==> src/rtl/instr_fetch_unit.sv <==
// Purpose  : owns PC and IR, runs the IMem read handshake, sequences FETCH -> EXEC -> COMMIT per instruction.
// Latency  : new Opcode/Operand one cycle after ImemAck; strobes sampled in COMMIT, two cycles after the ack.
// Backpress: ImemReq held high until ImemAck; after MAX_WAIT acks missing, stops with FetchErr.
//
// Ports:
//   Clk, reset_n                 clock, synchronous active-low reset
//   ImemReq/ImemAddr             read request (held until ack), address = PC
//   ImemData/ImemAck             instruction word, valid in the ack cycle
//   Opcode/Operand/InstrValid    IR fields to controller; InstrValid pulses in EXEC
//   LoadIR/IncPC/LoadPC/SelPC    controller strobes, sampled in COMMIT
//   RegVal                       register-file jump target
//   PC, Halted, FetchErr         program counter, stopped flag, sticky timeout flag
//   InstrCount                   saturating committed-instruction count
module instr_fetch_unit #(
   parameter int PC_W     = 8,
   parameter int INSTR_W  = 8,
   parameter int MAX_WAIT = 15
) (
   input  logic                 Clk,
   input  logic                 reset_n,
   output logic                 ImemReq,
   output logic [PC_W-1:0]      ImemAddr,
   input  logic [INSTR_W-1:0]   ImemData,
   input  logic                 ImemAck,
   output logic [3:0]           Opcode,
   output logic [INSTR_W-5:0]   Operand,
   output logic                 InstrValid,
   input  logic                 LoadIR,
   input  logic                 IncPC,
   input  logic                 LoadPC,
   input  logic                 SelPC,
   input  logic [PC_W-1:0]      RegVal,
   output logic [PC_W-1:0]      PC,
   output logic                 Halted,
   output logic                 FetchErr,
   output logic [15:0]          InstrCount
);

   localparam int OP_W   = INSTR_W - 4;
   localparam int WAIT_W = $clog2(MAX_WAIT + 1);
   // Last no-ack cycle that is still tolerated; one more miss is a timeout.
   localparam logic [WAIT_W-1:0] WAIT_LAST = WAIT_W'(MAX_WAIT - 1);

   typedef enum logic [1:0] {FETCH, EXEC, COMMIT, HALTED} state_t;

   state_t               state, stateNext;
   logic [INSTR_W-1:0]   ir;
   logic [WAIT_W-1:0]    waitCnt, waitNext;
   logic [PC_W-1:0]      pcNext;
   logic [PC_W-1:0]      immTarget;
   logic                 irLoad;
   logic                 errSet;
   logic                 cntInc;

   assign Opcode   = ir[INSTR_W-1 -: 4];
   assign Operand  = ir[INSTR_W-5:0];
   assign ImemAddr = PC;
   // Gated with reset_n so no request is visible while reset is held.
   assign ImemReq  = reset_n && (state == FETCH);

   // Immediate jump target: operand zero-extended, or truncated when wider than PC.
   generate
      if (OP_W >= PC_W) begin : gTrunc
         assign immTarget = Operand[PC_W-1:0];
      end else begin : gExt
         assign immTarget = {{(PC_W-OP_W){1'b0}}, Operand};
      end
   endgenerate

   always_comb begin
      stateNext = state;
      waitNext  = waitCnt;
      pcNext    = PC;
      irLoad    = 1'b0;
      errSet    = 1'b0;
      cntInc    = 1'b0;
      case (state)
         FETCH: begin
            if (ImemAck) begin
               irLoad    = 1'b1;
               waitNext  = '0;
               stateNext = EXEC;
            end else if (waitCnt == WAIT_LAST) begin
               errSet    = 1'b1;
               waitNext  = '0;
               stateNext = HALTED;
            end else begin
               waitNext  = waitCnt + WAIT_W'(1);
            end
         end
         // Gives the controller one cycle to register its strobes against the new Opcode.
         EXEC: stateNext = COMMIT;
         COMMIT: begin
            cntInc = 1'b1;
            if (LoadPC) begin
               pcNext    = SelPC ? immTarget : RegVal;
               stateNext = FETCH;
            end else if (IncPC) begin
               pcNext    = PC + PC_W'(1);
               stateNext = FETCH;
            end else if (LoadIR) begin
               stateNext = FETCH;
            end else begin
               stateNext = HALTED;
            end
         end
         HALTED:  stateNext = HALTED;
         default: stateNext = FETCH;
      endcase
   end

   always_ff @(posedge Clk) begin
      if (!reset_n) begin
         state      <= FETCH;
         PC         <= '0;
         ir         <= '0;
         waitCnt    <= '0;
         InstrValid <= 1'b0;
         Halted     <= 1'b0;
         FetchErr   <= 1'b0;
         InstrCount <= '0;
      end else begin
         state      <= stateNext;
         PC         <= pcNext;
         waitCnt    <= waitNext;
         InstrValid <= (stateNext == EXEC);
         Halted     <= (stateNext == HALTED);
         if (irLoad) begin
            ir <= ImemData;
         end
         if (errSet) begin
            FetchErr <= 1'b1;
         end
         if (cntInc && (InstrCount != 16'hFFFF)) begin
            InstrCount <= InstrCount + 16'd1;
         end
      end
   end

endmodule

==> config.mk <==
export PLATFORM = asap7
export DESIGN_NAME = instr_fetch_unit
export DESIGN_NICKNAME = d
export VERILOG_FILES = /design/src/rtl/instr_fetch_unit.sv
export SDC_FILE = /design/constraint.sdc
export NUM_CORES = 1
export LEC_CHECK = 0
export BUFFER_PORTS_ARGS = -buffer_cell BUFx4_ASAP7_75t_R
export CORE_UTILIZATION = 57
export CORNER = BC
export DETAILED_ROUTE_END_ITERATION = 8
export PLACE_DENSITY_LB_ADDON = 0.1
export SLEW_MARGIN = 40
export SYNTH_ARGS = -nofsm -noshare
export SYNTH_HDL_FRONTEND = slang
export SYNTH_SLANG_ARGS = --single-unit
==> constraint.sdc <==
# times in ps, capacitances in fF
create_clock -name Clk -period 338 [get_ports Clk]
set_input_delay 67.6 -clock Clk [delete_from_list [all_inputs] [get_ports Clk]]
set_output_delay 67.6 -clock Clk [all_outputs]
set_load 1 [all_outputs]
* Yosys cells after proc, flatten, opt, wreduce, memory -nomap -nowiden
Cells that the tools add are included.
W data, S select, Z words.
** Word-level totals
- Flip-flop bits (word level) :: 41
- Input bits :: 23
- Output and inout bits :: 44
** Cells by class
- Add/subtract/negate cells :: 3
- Equality and inequality tests :: 7
- Mux-type cells :: 17
- Reduce and logical (&&, ||, !) cells :: 5
** Operator list (number)
- $mux W8 :: 3
- $add A16 B1 Y16 const B :: 1
- $ne A16 B16 Y1 const B :: 1
- $mux W2 :: 5
- $add A8 B1 Y8 const B :: 1
- $mux W4 :: 2
- $pmux W2 S4 :: 1
- $eq A2 B2 Y1 const B :: 3
- $mux W1 :: 6
- $add A4 B1 Y4 const B :: 1
- $eq A2 B1 Y1 const B :: 2
- $eq A4 B4 Y1 const B :: 1
- $logic_and A1 B1 Y1 :: 2
- $logic_not A2 Y1 :: 1
- $reduce_and A2 Y1 :: 1
- $reduce_bool A2 Y1 :: 1

* Logic depth before layout (Yosys ltp)
Gate-level depths: netlist of run 1.
- Word-level depth :: 5
- Gate-level depth with buffers :: 7
- Mapped depth without buffers :: 5

* Worst setup path after synthesis of run 1
Ideal clock, no wire load.
- Path type :: reg2reg
- From :: register InstrCount[3]
- To :: register InstrCount[14]
- Library setup time :: 15.2 ps
- Data arrival time :: 202.5 ps
- Required time :: 322.8 ps
- Path slack :: 120.3 ps
- Stages on the path, launching flop included :: 6
- Path buffers :: 0
- Clock period less this slack :: 217.7 ps
- Cell sequence :: DFFHQNx1 > OR5x2 > OR4x2 > OR5x1 > NAND2x1 > AND3x2
** On the way
- Cells in the longest elaborated chain, start to end :: 2
- Elaborated cells on any way between the ends :: 3
- Those cells by class :: add/sub (1); eq/ne (1); reduce/logical (1)
** RTL lines
- start, declared :: line 36 : output logic [15:0] InstrCount
- start signal, assigned :: line 135 : InstrCount <= InstrCount + 16'd1;
- parallel branches: the longest is 2 deep, another holds $add A16 B1 Y16
Parallel ways; which one is timed is not known.
A chain may end at the register's enable or synchronous reset.

* Worst setup path after layout of run 1
- From :: register InstrCount[0]
- To :: register InstrCount[14]
Same word-level chain as after synthesis.

==> impl_results.md, run 1 <==
* Status: complete, no violations
* Worst-path clk slew at 28 ps
* Max Root-Sink Buffers at 2
* Max_slew headroom at 81.9%
* Post-synthesis cell area at 29.9 um^2
* Critical path cell sequence: OR5x2, OR4x2, OR5x1, NAND2x1, AND3x2
* Critical path's slowest cell: DFFHQNx1
* RSZ-0062 raised after global routing: no
* Gr usage total at 8.16%
* Worst path depth at 5
* WP buf/inv at 0
* Worst path arrival time at 267 ps
* Critical path origin: InstrCount[0]
* Starting Density at 59.3%
* Htree depth at 2
* Post-route ant nets at 0
* Initial DRC count at 28
* Yosys warns at 1
* Final HPWL DP at 435 um
* Syn Inst Count at 247
* Hold Buf Count CTS at 0
* Final hold violation count at 0
* Multi-input gate area in the final layout at 14.7 um^2
* Hold Crit Class: reg2reg
* R2r startpoint: InstrCount[0]
* Fmax at 4270 MHz
* Fin nets at 325
* Proportion of layout cells with a drive suffix above 1 at 40.1%
* # setup viols final at 0
* Worst Max-Slew Pin Slew at 57.9 ps
* Routed M2 length at 212 um
* Placed Area at 36.8 um^2
* Wirelength, routed at 564 um
* Most common cell after layout, fill and taps aside: BUFx4
* Max cap viols at 0
* Crit Path Class: reg2reg
* Peak VDD IR at 2.89 mV
* Fin crit share at 69.3%
* Resized Gates After CTS at 0
* Layout Skew at 3.77 ps
* Power Density at 9810 nW/um^2
* Reg2Reg Depth at 5
* Cell family with most CP delay: simple AND/OR/NAND/NOR gates
* Ant diodes at 0
* Syn_nets at 270
* Die area at 85.5 um^2
* M4 routed WL at 58 um
* Reg area at 12.0 um^2
* Asr flop ratio synth at 0%
* Latest clock arrival within the worst-skew pair at 39 ps
* Crit Reg-Reg Endpoint: InstrCount[14]
* RD Place Congestion at 0.530
* Final Instance Area at 37.7 um^2
* Static Leak at 24.4 nW
* CTS Root Buffer Type: BUFx2
* Seq cells post-synth at 41
* PortBufs at 66
* CTS tree: done
* Yosys cell types at 30
* Max-slew violations at 0
* Commonest cells after routing, fill and taps aside: 66 x BUFx4, 43 x INVx1, 41 x DFFHQNx1, 20 x NAND2x1, 14 x AND3x1
* Crit Path Max Fanout at 7
* Grt ovf at 0
* Most used DFF post-synth: DFFHQNx1
* Setup TNS at 0 ps
* Final min period at 234 ps
* Vias at 2307
* Delay of the slowest critical-path stage at 59 ps
* Avg Cell Area, Syn at 0.121 um^2
* Die H at 9.24 um
* Crit end category: register
* Pre-antenna DRT Iters at 3
* First-pass GRT wire length at 925 um
* Fill cells at 282
* Routed WL per cell at 1.59 um
* Area Growth Syn to Fin at 26.0%
* I/O pins at 67
* CTS sink cnt at 41
* Post CTS Setup Buffer Count at 0
* Largest net degree at the start of global routing at 35
* Number of global-route vias before repair at 2111
* FP Rows at 26
* Die X-Extent at 9.24 um
* WL M3 at 265 um
* Vias per inst at 6.52
* Critical Path Sink: InstrCount[14]
* Sequential share of the synthesized area at 40.0%
* Core box area at 50.4 um^2
* CTS Buf Count at 5
* Critical path required time at 370 ps
* R2R setup slack at 104 ps
* Residual DRC at 0
* Startpoint types: register
==> stage by stage <==
step	power, mW	util (%)	hold WS (ps)	cells	setup slack [ps]
global placement	0.250	73.0	43.0	347	108
floorplan	0.231	-	40.5	247	120
CTS	0.371	74.8	43.8	354	105
finish	0.370	74.8	44.3	354	104
global route	0.378	74.8	44.5	354	100
detailed placement	0.250	73.0	43.0	347	104
==> metal layers <==
metal / track usage [%] / share of wire (%)
M7: 0 / 0
M6: 0 / 0
M5: 3.01 / 4.8
M4: 3.87 / 10
M3: 15.4 / 47
M2: 17.7 / 38
==> kinds of logic (layout without fill, tap and decap cells) <==
kind of cell | after synthesis | in the layout | share of synthesized area, %
compound gates | 52 | 52 | 19.4
xor+xnor | 5 | 5 | 2.68
buf+inv | 61 | 116 | 10.9
flops | 41 | 41 | 40.0
simple gates | 88 | 88 | 27.0
==> layout make-up <==
cell class	count	area share, %
multi-input cells	145	39.0
well taps	52	4.02
clock buffers	7	2.44
repair buffers	66	17.9
flip-flops and latches	41	31.7
inverters	43	4.99
==> worst min path at each step <==
| stage | slack, ps | cells after the start | endpoint | from |
|---|---|---|---|---|
| 3_3_place_gp | 43 | 1 | InstrCount[9] | InstrCount[9] |
| 4_1_cts | 44 | 1 | InstrCount[9] | InstrCount[9] |
| 5_1_grt | 44 | 2 | InstrValid | ImemAck |
| 6_report | 44 | 1 | InstrCount[9] | InstrCount[9] |
| 2_1_floorplan | 40 | 1 | InstrCount[9] | InstrCount[9] |
| 3_5_place_dp | 43 | 1 | InstrCount[9] | InstrCount[9] |
==> synth_stat cells (3+ instances only) <==
| cell | count | share of area, % |
|---|---|---|
| OA211x2 | 13 | 5.1 |
| XNOR2x2 | 4 | 2.1 |
| AO32x1 | 5 | 1.9 |
| OR5x1 | 3 | 1.2 |
| OR2x2 | 7 | 2.0 |
| BUFx2 | 17 | 4.1 |
| NAND2x1 | 20 | 5.8 |
| OA21x2 | 7 | 2.4 |
| AND2x2 | 12 | 3.5 |
| OR3x1 | 9 | 2.6 |
| DFFHQNx1 | 41 | 40 |
| OAI21x1 | 8 | 3.1 |
| AOI21x1 | 3 | 1.2 |
| INVx1 | 43 | 6.3 |
| AO21x1 | 12 | 3.5 |
| NOR2x1 | 10 | 2.9 |
| OR4x1 | 7 | 2.4 |
| AND3x1 | 14 | 4.1 |
==> flip-flops by register name (all words and copies together) (netlist names) <==
name / count
FetchErr: 1
Halted: 1
ImemAddr: 8
InstrCount: 16
InstrValid: 1
ir: 8
state: 2
waitCnt: 4
==> report_power, final <==
group	internal, mW	switching (mW)	total [mW]
Clock	0.0664	0.0605	0.127
Combinational	0.0288	0.0206	0.0495
Sequential	0.189	0.00510	0.194
Total	0.284	0.0862	0.370
Power figures use the tool's default switching activity.
==> inputs of run 2 (changes only) <==
- CORE_UTILIZATION: 57 -> 48
- clock period: 338 -> 210 ps (I/O delays scaled with it)
==> impl_results.md, run 2 (synthesized netlist as in run 1, its figures left out) <==
* Peak VDD IR at 3.00 mV (was 2.89 mV)
* Crit Path Class: reg2reg (unchanged)
* Crit end category: register (unchanged)
* Fill cells at 340 (was 282)
* Final hold violation count at 0 (unchanged)
* Hold Buf Count CTS at 0 (unchanged)
* Fin nets at 342 (was 325)
* Worst-path clk slew at 26 ps (was 28 ps)
* CTS Root Buffer Type: BUFx2 (unchanged)
* Ant diodes at 0 (unchanged)
* Hold Crit Class: in2reg (was reg2reg)
* Post CTS Setup Buffer Count at 0 (unchanged)
* Commonest cells after routing, fill and taps aside: 66 x BUFx4, 43 x INVx1, 41 x DFFHQNx1, 20 x NAND2x1, 17 x BUFx3 (was 66 x BUFx4, 43 x INVx1, 41 x DFFHQNx1, 20 x NAND2x1, 14 x AND3x1)
* I/O pins at 67 (unchanged)
* Fmax at 4910 MHz (was 4270 MHz)
* Initial DRC count at 26 (was 28)
* Max-slew violations at 0 (unchanged)
* Power Density at 13900 nW/um^2 (was 9810 nW/um^2)
* Resized Gates After CTS at 0 (unchanged)
* Multi-input gate area in the final layout at 14.7 um^2 (unchanged)
* RD Place Congestion at 0.532 (was 0.530)
* WL M3 at 256 um (was 265 um)
* Fin crit share at 97.0% (was 69.3%)
* Critical path's slowest cell: OR5x2 (was DFFHQNx1)
* Routed M2 length at 216 um (was 212 um)
* Post-route ant nets at 0 (unchanged)
* Vias per inst at 6.21 (was 6.52)
* Routed WL per cell at 1.49 um (was 1.59 um)
* M4 routed WL at 59 um (was 58 um)
* PortBufs at 66 (unchanged)
* Delay of the slowest critical-path stage at 42 ps (was 59 ps)
* Htree depth at 2 (unchanged)
* Proportion of layout cells with a drive suffix above 1 at 43.4% (was 40.1%)
* Status: complete, no violations (unchanged)
* Placed Area at 38.4 um^2 (was 36.8 um^2)
* Max_slew headroom at 84.1% (was 81.9%)
* Number of global-route vias before repair at 2283 (was 2111)
* Wirelength, routed at 561 um (was 564 um)
* Crit Path Max Fanout at 7 (unchanged)
* Gr usage total at 7.22% (was 8.16%)
* Die area at 97.9 um^2 (was 85.5 um^2)
* Setup TNS at 0 ps (unchanged)
* First-pass GRT wire length at 933 um (was 925 um)
* Largest Register: InstrCount (unchanged)
* Critical path required time at 242 ps (was 370 ps)
* RSZ-0062 raised after global routing: no (unchanged)
* Final HPWL DP at 450 um (was 435 um)
* Max cap viols at 0 (unchanged)
* Static Leak at 26.4 nW (was 24.4 nW)
* Critical path cell sequence: OR5x2, OR4x2, OR5x1, NAND2x1, AND3x2 (unchanged)
* Largest net degree at the start of global routing at 35 (unchanged)
* Core Util, Final at 65.9% (was 74.8%)
* # setup viols final at 0 (unchanged)
* Latest clock arrival within the worst-skew pair at 39 ps (about the same)
* Area Growth Syn to Fin at 30.4% (was 26.0%)
* Final Instance Area at 39.0 um^2 (was 37.7 um^2)
* Final min period at 204 ps (was 234 ps)
* Core box area at 59.2 um^2 (was 50.4 um^2)
* Pre-antenna DRT Iters at 4 (was 3)
* Reg area at 12.0 um^2 (unchanged)
* Worst Max-Slew Pin Slew at 50.7 ps (was 57.9 ps)
* CTS sink cnt at 41 (unchanged)
* Max reg flops at 16 (unchanged)
* Starting Density at 50.5% (was 59.3%)
* Die H at 9.89 um (was 9.24 um)
* CTS Buf Count at 5 (unchanged)
* Grt ovf at 0 (unchanged)
* Worst path arrival time at 236 ps (was 267 ps)
* Most common cell after layout, fill and taps aside: BUFx4 (unchanged)
* FP Rows at 28 (was 26)
* Hold slack final at 20.4 ps (was 44.3 ps)
* Die X-Extent at 9.89 um (was 9.24 um)
* Max Root-Sink Buffers at 2 (unchanged)
* Layout Skew at 3.04 ps (was 3.77 ps)
* CTS tree: done (unchanged)
* Vias at 2335 (was 2307)
* Residual DRC at 0 (unchanged)
* Startpoint types: register (unchanged)
## run 2: changes by cell type in the layout (fill, tap and decap cells not counted), sizes merged
cell and change:
INV +1, BUF +17
## run 2: worst paths after layout
check | start | endpoint | slack (ps) | cells after the start
worst max-delay path | InstrCount[4] | InstrCount[14] | 6 | 5
worst min-delay path | ImemAck | InstrValid | 20 | 2
worst max register to register | InstrCount[4] | InstrCount[14] | 6 | 5
worst min register to register | InstrCount[6] | InstrCount[6] | 43 | 1
## run 2: power breakdown
group          switching, mW  total (mW)  internal [mW]
combinational         0.0348      0.0834         0.0486
sequential           0.00681       0.310          0.303
clock                 0.0956       0.148         0.0524
## run 2: worst max-delay path, delay by kind of cell (launching register included)
family,cells,cell delay [ps]
and+or+nand+nor,5,153
DFF,1,41
## run 2: cell type report
| class | instances | area share [%] |
|---|---|---|
| Inverter | 43 | 4.82 |
| Multi-Input combinational cell | 145 | 37.7 |
| Timing Repair Buffer | 83 | 21.1 |
| Clock buffer | 7 | 1.42 |
| Clock inverter | 1 | 0.187 |
| Sequential cell | 41 | 30.6 |
| Tap cell | 56 | 4.19 |
## run 2: per-stage QoR
stage	power (mW)	setup slack [ps]	cells
global placement	0.405	5.76	368
CTS	0.544	3.27	376
finish	0.542	6.30	376
global route	0.556	0.124	376
detailed placement	0.405	2.05	368
floorplan	0.372	-7.67	247
## run 2: layer usage
metal	part of all wire, %	vias up	GRT usage (%)
M1	-	961	-
M4	11	39	4.67
M6	0	0	0
M2	39	1197	14.3
M3	46	138	13.6
M5	5.2	0	3.06
M7	0	-	0
==> inputs of run 3 (changes only) <==
- CORE_UTILIZATION: 48 -> 53
- SKIP_CTS_REPAIR_TIMING: default -> 1
- clock period: 210 -> 200 ps (I/O delays scaled with it)
==> impl_results.md, run 3 (synthesized netlist as in run 1, its figures left out) <==
* Status: complete, no violations (unchanged)
* CTS tree: done (unchanged)
* Commonest cells after routing, fill and taps aside: 66 x BUFx4, 43 x INVx1, 41 x DFFHQNx1, 22 x BUFx3, 20 x NAND2x1 (was 66 x BUFx4, 43 x INVx1, 41 x DFFHQNx1, 20 x NAND2x1, 17 x BUFx3)
* Fill cells at 309 (was 340)
* Die X-Extent at 9.51 um (was 9.89 um)
* R2R setup slack at 1 ps (was 6 ps)
* Vias per inst at 6.16 (was 6.21)
* Setup TNS at 0 ps (unchanged)
* Power Density at 15300 nW/um^2 (was 13900 nW/um^2)
* Wirelength, routed at 547 um (was 561 um)
* RSZ-0062 raised after global routing: yes (was no)
* Worst path arrival time at 230 ps (was 236 ps)
* I/O pins at 67 (unchanged)
* Critical path origin: InstrCount[4] (unchanged)
* # setup viols final at 0 (unchanged)
* FP Rows at 27 (was 28)
* Critical path required time at 231 ps (was 242 ps)
* Starting Density at 55.1% (was 50.5%)
* CTS Buf Count at 5 (unchanged)
* Final hold violation count at 0 (unchanged)
* Number of global-route vias before repair at 2238 (was 2283)
* Pre-antenna DRT Iters at 4 (unchanged)
* P_sw at 152 uW (was 137 uW)
* Initial DRC count at 53 (was 26)
* Die area at 90.5 um^2 (was 97.9 um^2)
* Gr usage total at 7.86% (was 7.22%)
* Crit Path Max Fanout at 7 (unchanged)
* Critical Path Sink: InstrCount[15] (was InstrCount[14])
* CTS sink cnt at 41 (unchanged)
* Gate power share at 14.5% (was 15.4%)
* Worst Max-Slew Pin Slew at 50.4 ps (was 50.7 ps)
* Fmax at 5030 MHz (was 4910 MHz)
* Routed WL per cell at 1.44 um (was 1.49 um)
* RD Place Congestion at 0.528 (was 0.532)
* R2r startpoint: InstrCount[4] (unchanged)
* Final Instance Area at 39.6 um^2 (was 39.0 um^2)
* Placed Area at 38.7 um^2 (was 38.4 um^2)
* Die H at 9.51 um (was 9.89 um)
* Final HPWL DP at 440 um (was 450 um)
* Peak VDD IR at 3.54 mV (was 3.00 mV)
* Area Growth Syn to Fin at 32.3% (was 30.4%)
* Clock power frac at 31.8% (was 27.3%)
* Core box area at 54.3 um^2 (was 59.2 um^2)
* Residual DRC at 0 (unchanged)
* Hold Crit Class: in2reg (unchanged)
* Fin nets at 347 (was 342)
* Crit Reg-Reg Endpoint: InstrCount[15] (was InstrCount[14])
* Proportion of layout cells with a drive suffix above 1 at 44.3% (was 43.4%)
* Fin crit share at 99.4% (was 97.0%)
* Internal power at 454 uW (was 404 uW)
* Final min period at 199 ps (was 204 ps)
* Largest net degree at the start of global routing at 19 (was 35)
* PortBufs at 66 (unchanged)
* Multi-input gate area in the final layout at 14.7 um^2 (unchanged)
* Max_slew headroom at 84.2% (was 84.1%)
* CTS Root Buffer Type: BUFx2 (unchanged)
* Htree depth at 2 (unchanged)
* Post-route ant nets at 0 (unchanged)
* Total Power at 607 uW (was 542 uW)
* Ant diodes at 0 (unchanged)
* Worst-path clk slew at 30 ps (was 26 ps)
* Switching Fraction at 25.1% (was 25.3%)
* Max-slew violations at 0 (unchanged)
* Static Leak at 27.3 nW (was 26.4 nW)
* Crit end category: register (unchanged)
* Largest Register: InstrCount (unchanged)
* Startpoint types: register (unchanged)
* Layout Skew at 4.19 ps (was 3.04 ps)
* Latest clock arrival within the worst-skew pair at 41 ps (was 39 ps)
* First-pass GRT wire length at 932 um (was 933 um)
* Reg2Reg Depth at 5 (unchanged)
* Crit Path Class: reg2reg (unchanged)
* Max cap viols at 0 (unchanged)
* Grt ovf at 0 (unchanged)
* Most common cell after layout, fill and taps aside: BUFx4 (unchanged)
* Vias at 2334 (was 2335)
* Reg area at 12.0 um^2 (unchanged)
* Register share of total power at 53.7% (was 57.3%)
* Max reg flops at 16 (unchanged)
* Max Root-Sink Buffers at 2 (unchanged)
-- run 3: cell types whose count changed in the layout (fill, tap and decap cells not counted) --
cell / change
BUFx12: +1
BUFx3: +5
INVx5: +1
BUFx2: -1
INVx3: -1
-- run 3: metal layers --
layer / vias to the layer above / track usage [%] / routed length [um]
M1: 971 / - / -
M2: 1184 / 16.0 / 201
M3: 141 / 14.7 / 246
M4: 38 / 4.92 / 70
M5: 0 / 3.17 / 27
M6: 0 / 0 / 0
M7: - / 0 / 0
-- run 3: critical path, stage by stage, from the launching register on --
cell	delay (ps)
DFFHQNx1	42
OR5x2	41
OR4x2	40
OR5x1	39
OA21x2	20
NOR2x1	7
-- run 3: metrics by stage --
stage	instances	setup WS (ps)	utilization, %	hold slack (ps)
5_1_grt	379	-4.60	72.9	14.7
3_5_place_dp	370	-4.29	71.2	46.3
4_1_cts	378	-2.93	72.7	16.1
3_3_place_gp	370	-2.21	71.2	46.5
2_1_floorplan	247	-17.6	-	40.5
6_report	379	1.26	72.9	17.0
-- run 3: final cells by class --
type | count | share of cell area, %
inverters | 43 | 4.75
repair buffers | 88 | 21.9
clock buffers | 7 | 1.80
flip-flops and latches | 41 | 30.2
multi-input cells | 145 | 37.1
clock inverters | 1 | 0.258
well taps | 54 | 3.98
-- run 3: worst min-delay path by stage --
stage / start / endpoint / cells after the start
floorplan: InstrCount[9] / InstrCount[9] / 1
global placement: FetchErr / FetchErr / 2
detailed placement: FetchErr / FetchErr / 2
CTS: ImemAck / InstrValid / 2
global route: ImemAck / InstrValid / 2
finish: ImemAck / InstrValid / 2
-- run 3: power groups by stage --
stage,logic (mW),clock network [mW],registers [mW]
3_3_place_gp,0.0876,0,0.338
4_1_cts,0.0884,0.195,0.326
6_report,0.0879,0.193,0.326
5_1_grt,0.0923,0.202,0.327
3_5_place_dp,0.0881,0,0.338
2_1_floorplan,0.0539,0,0.337
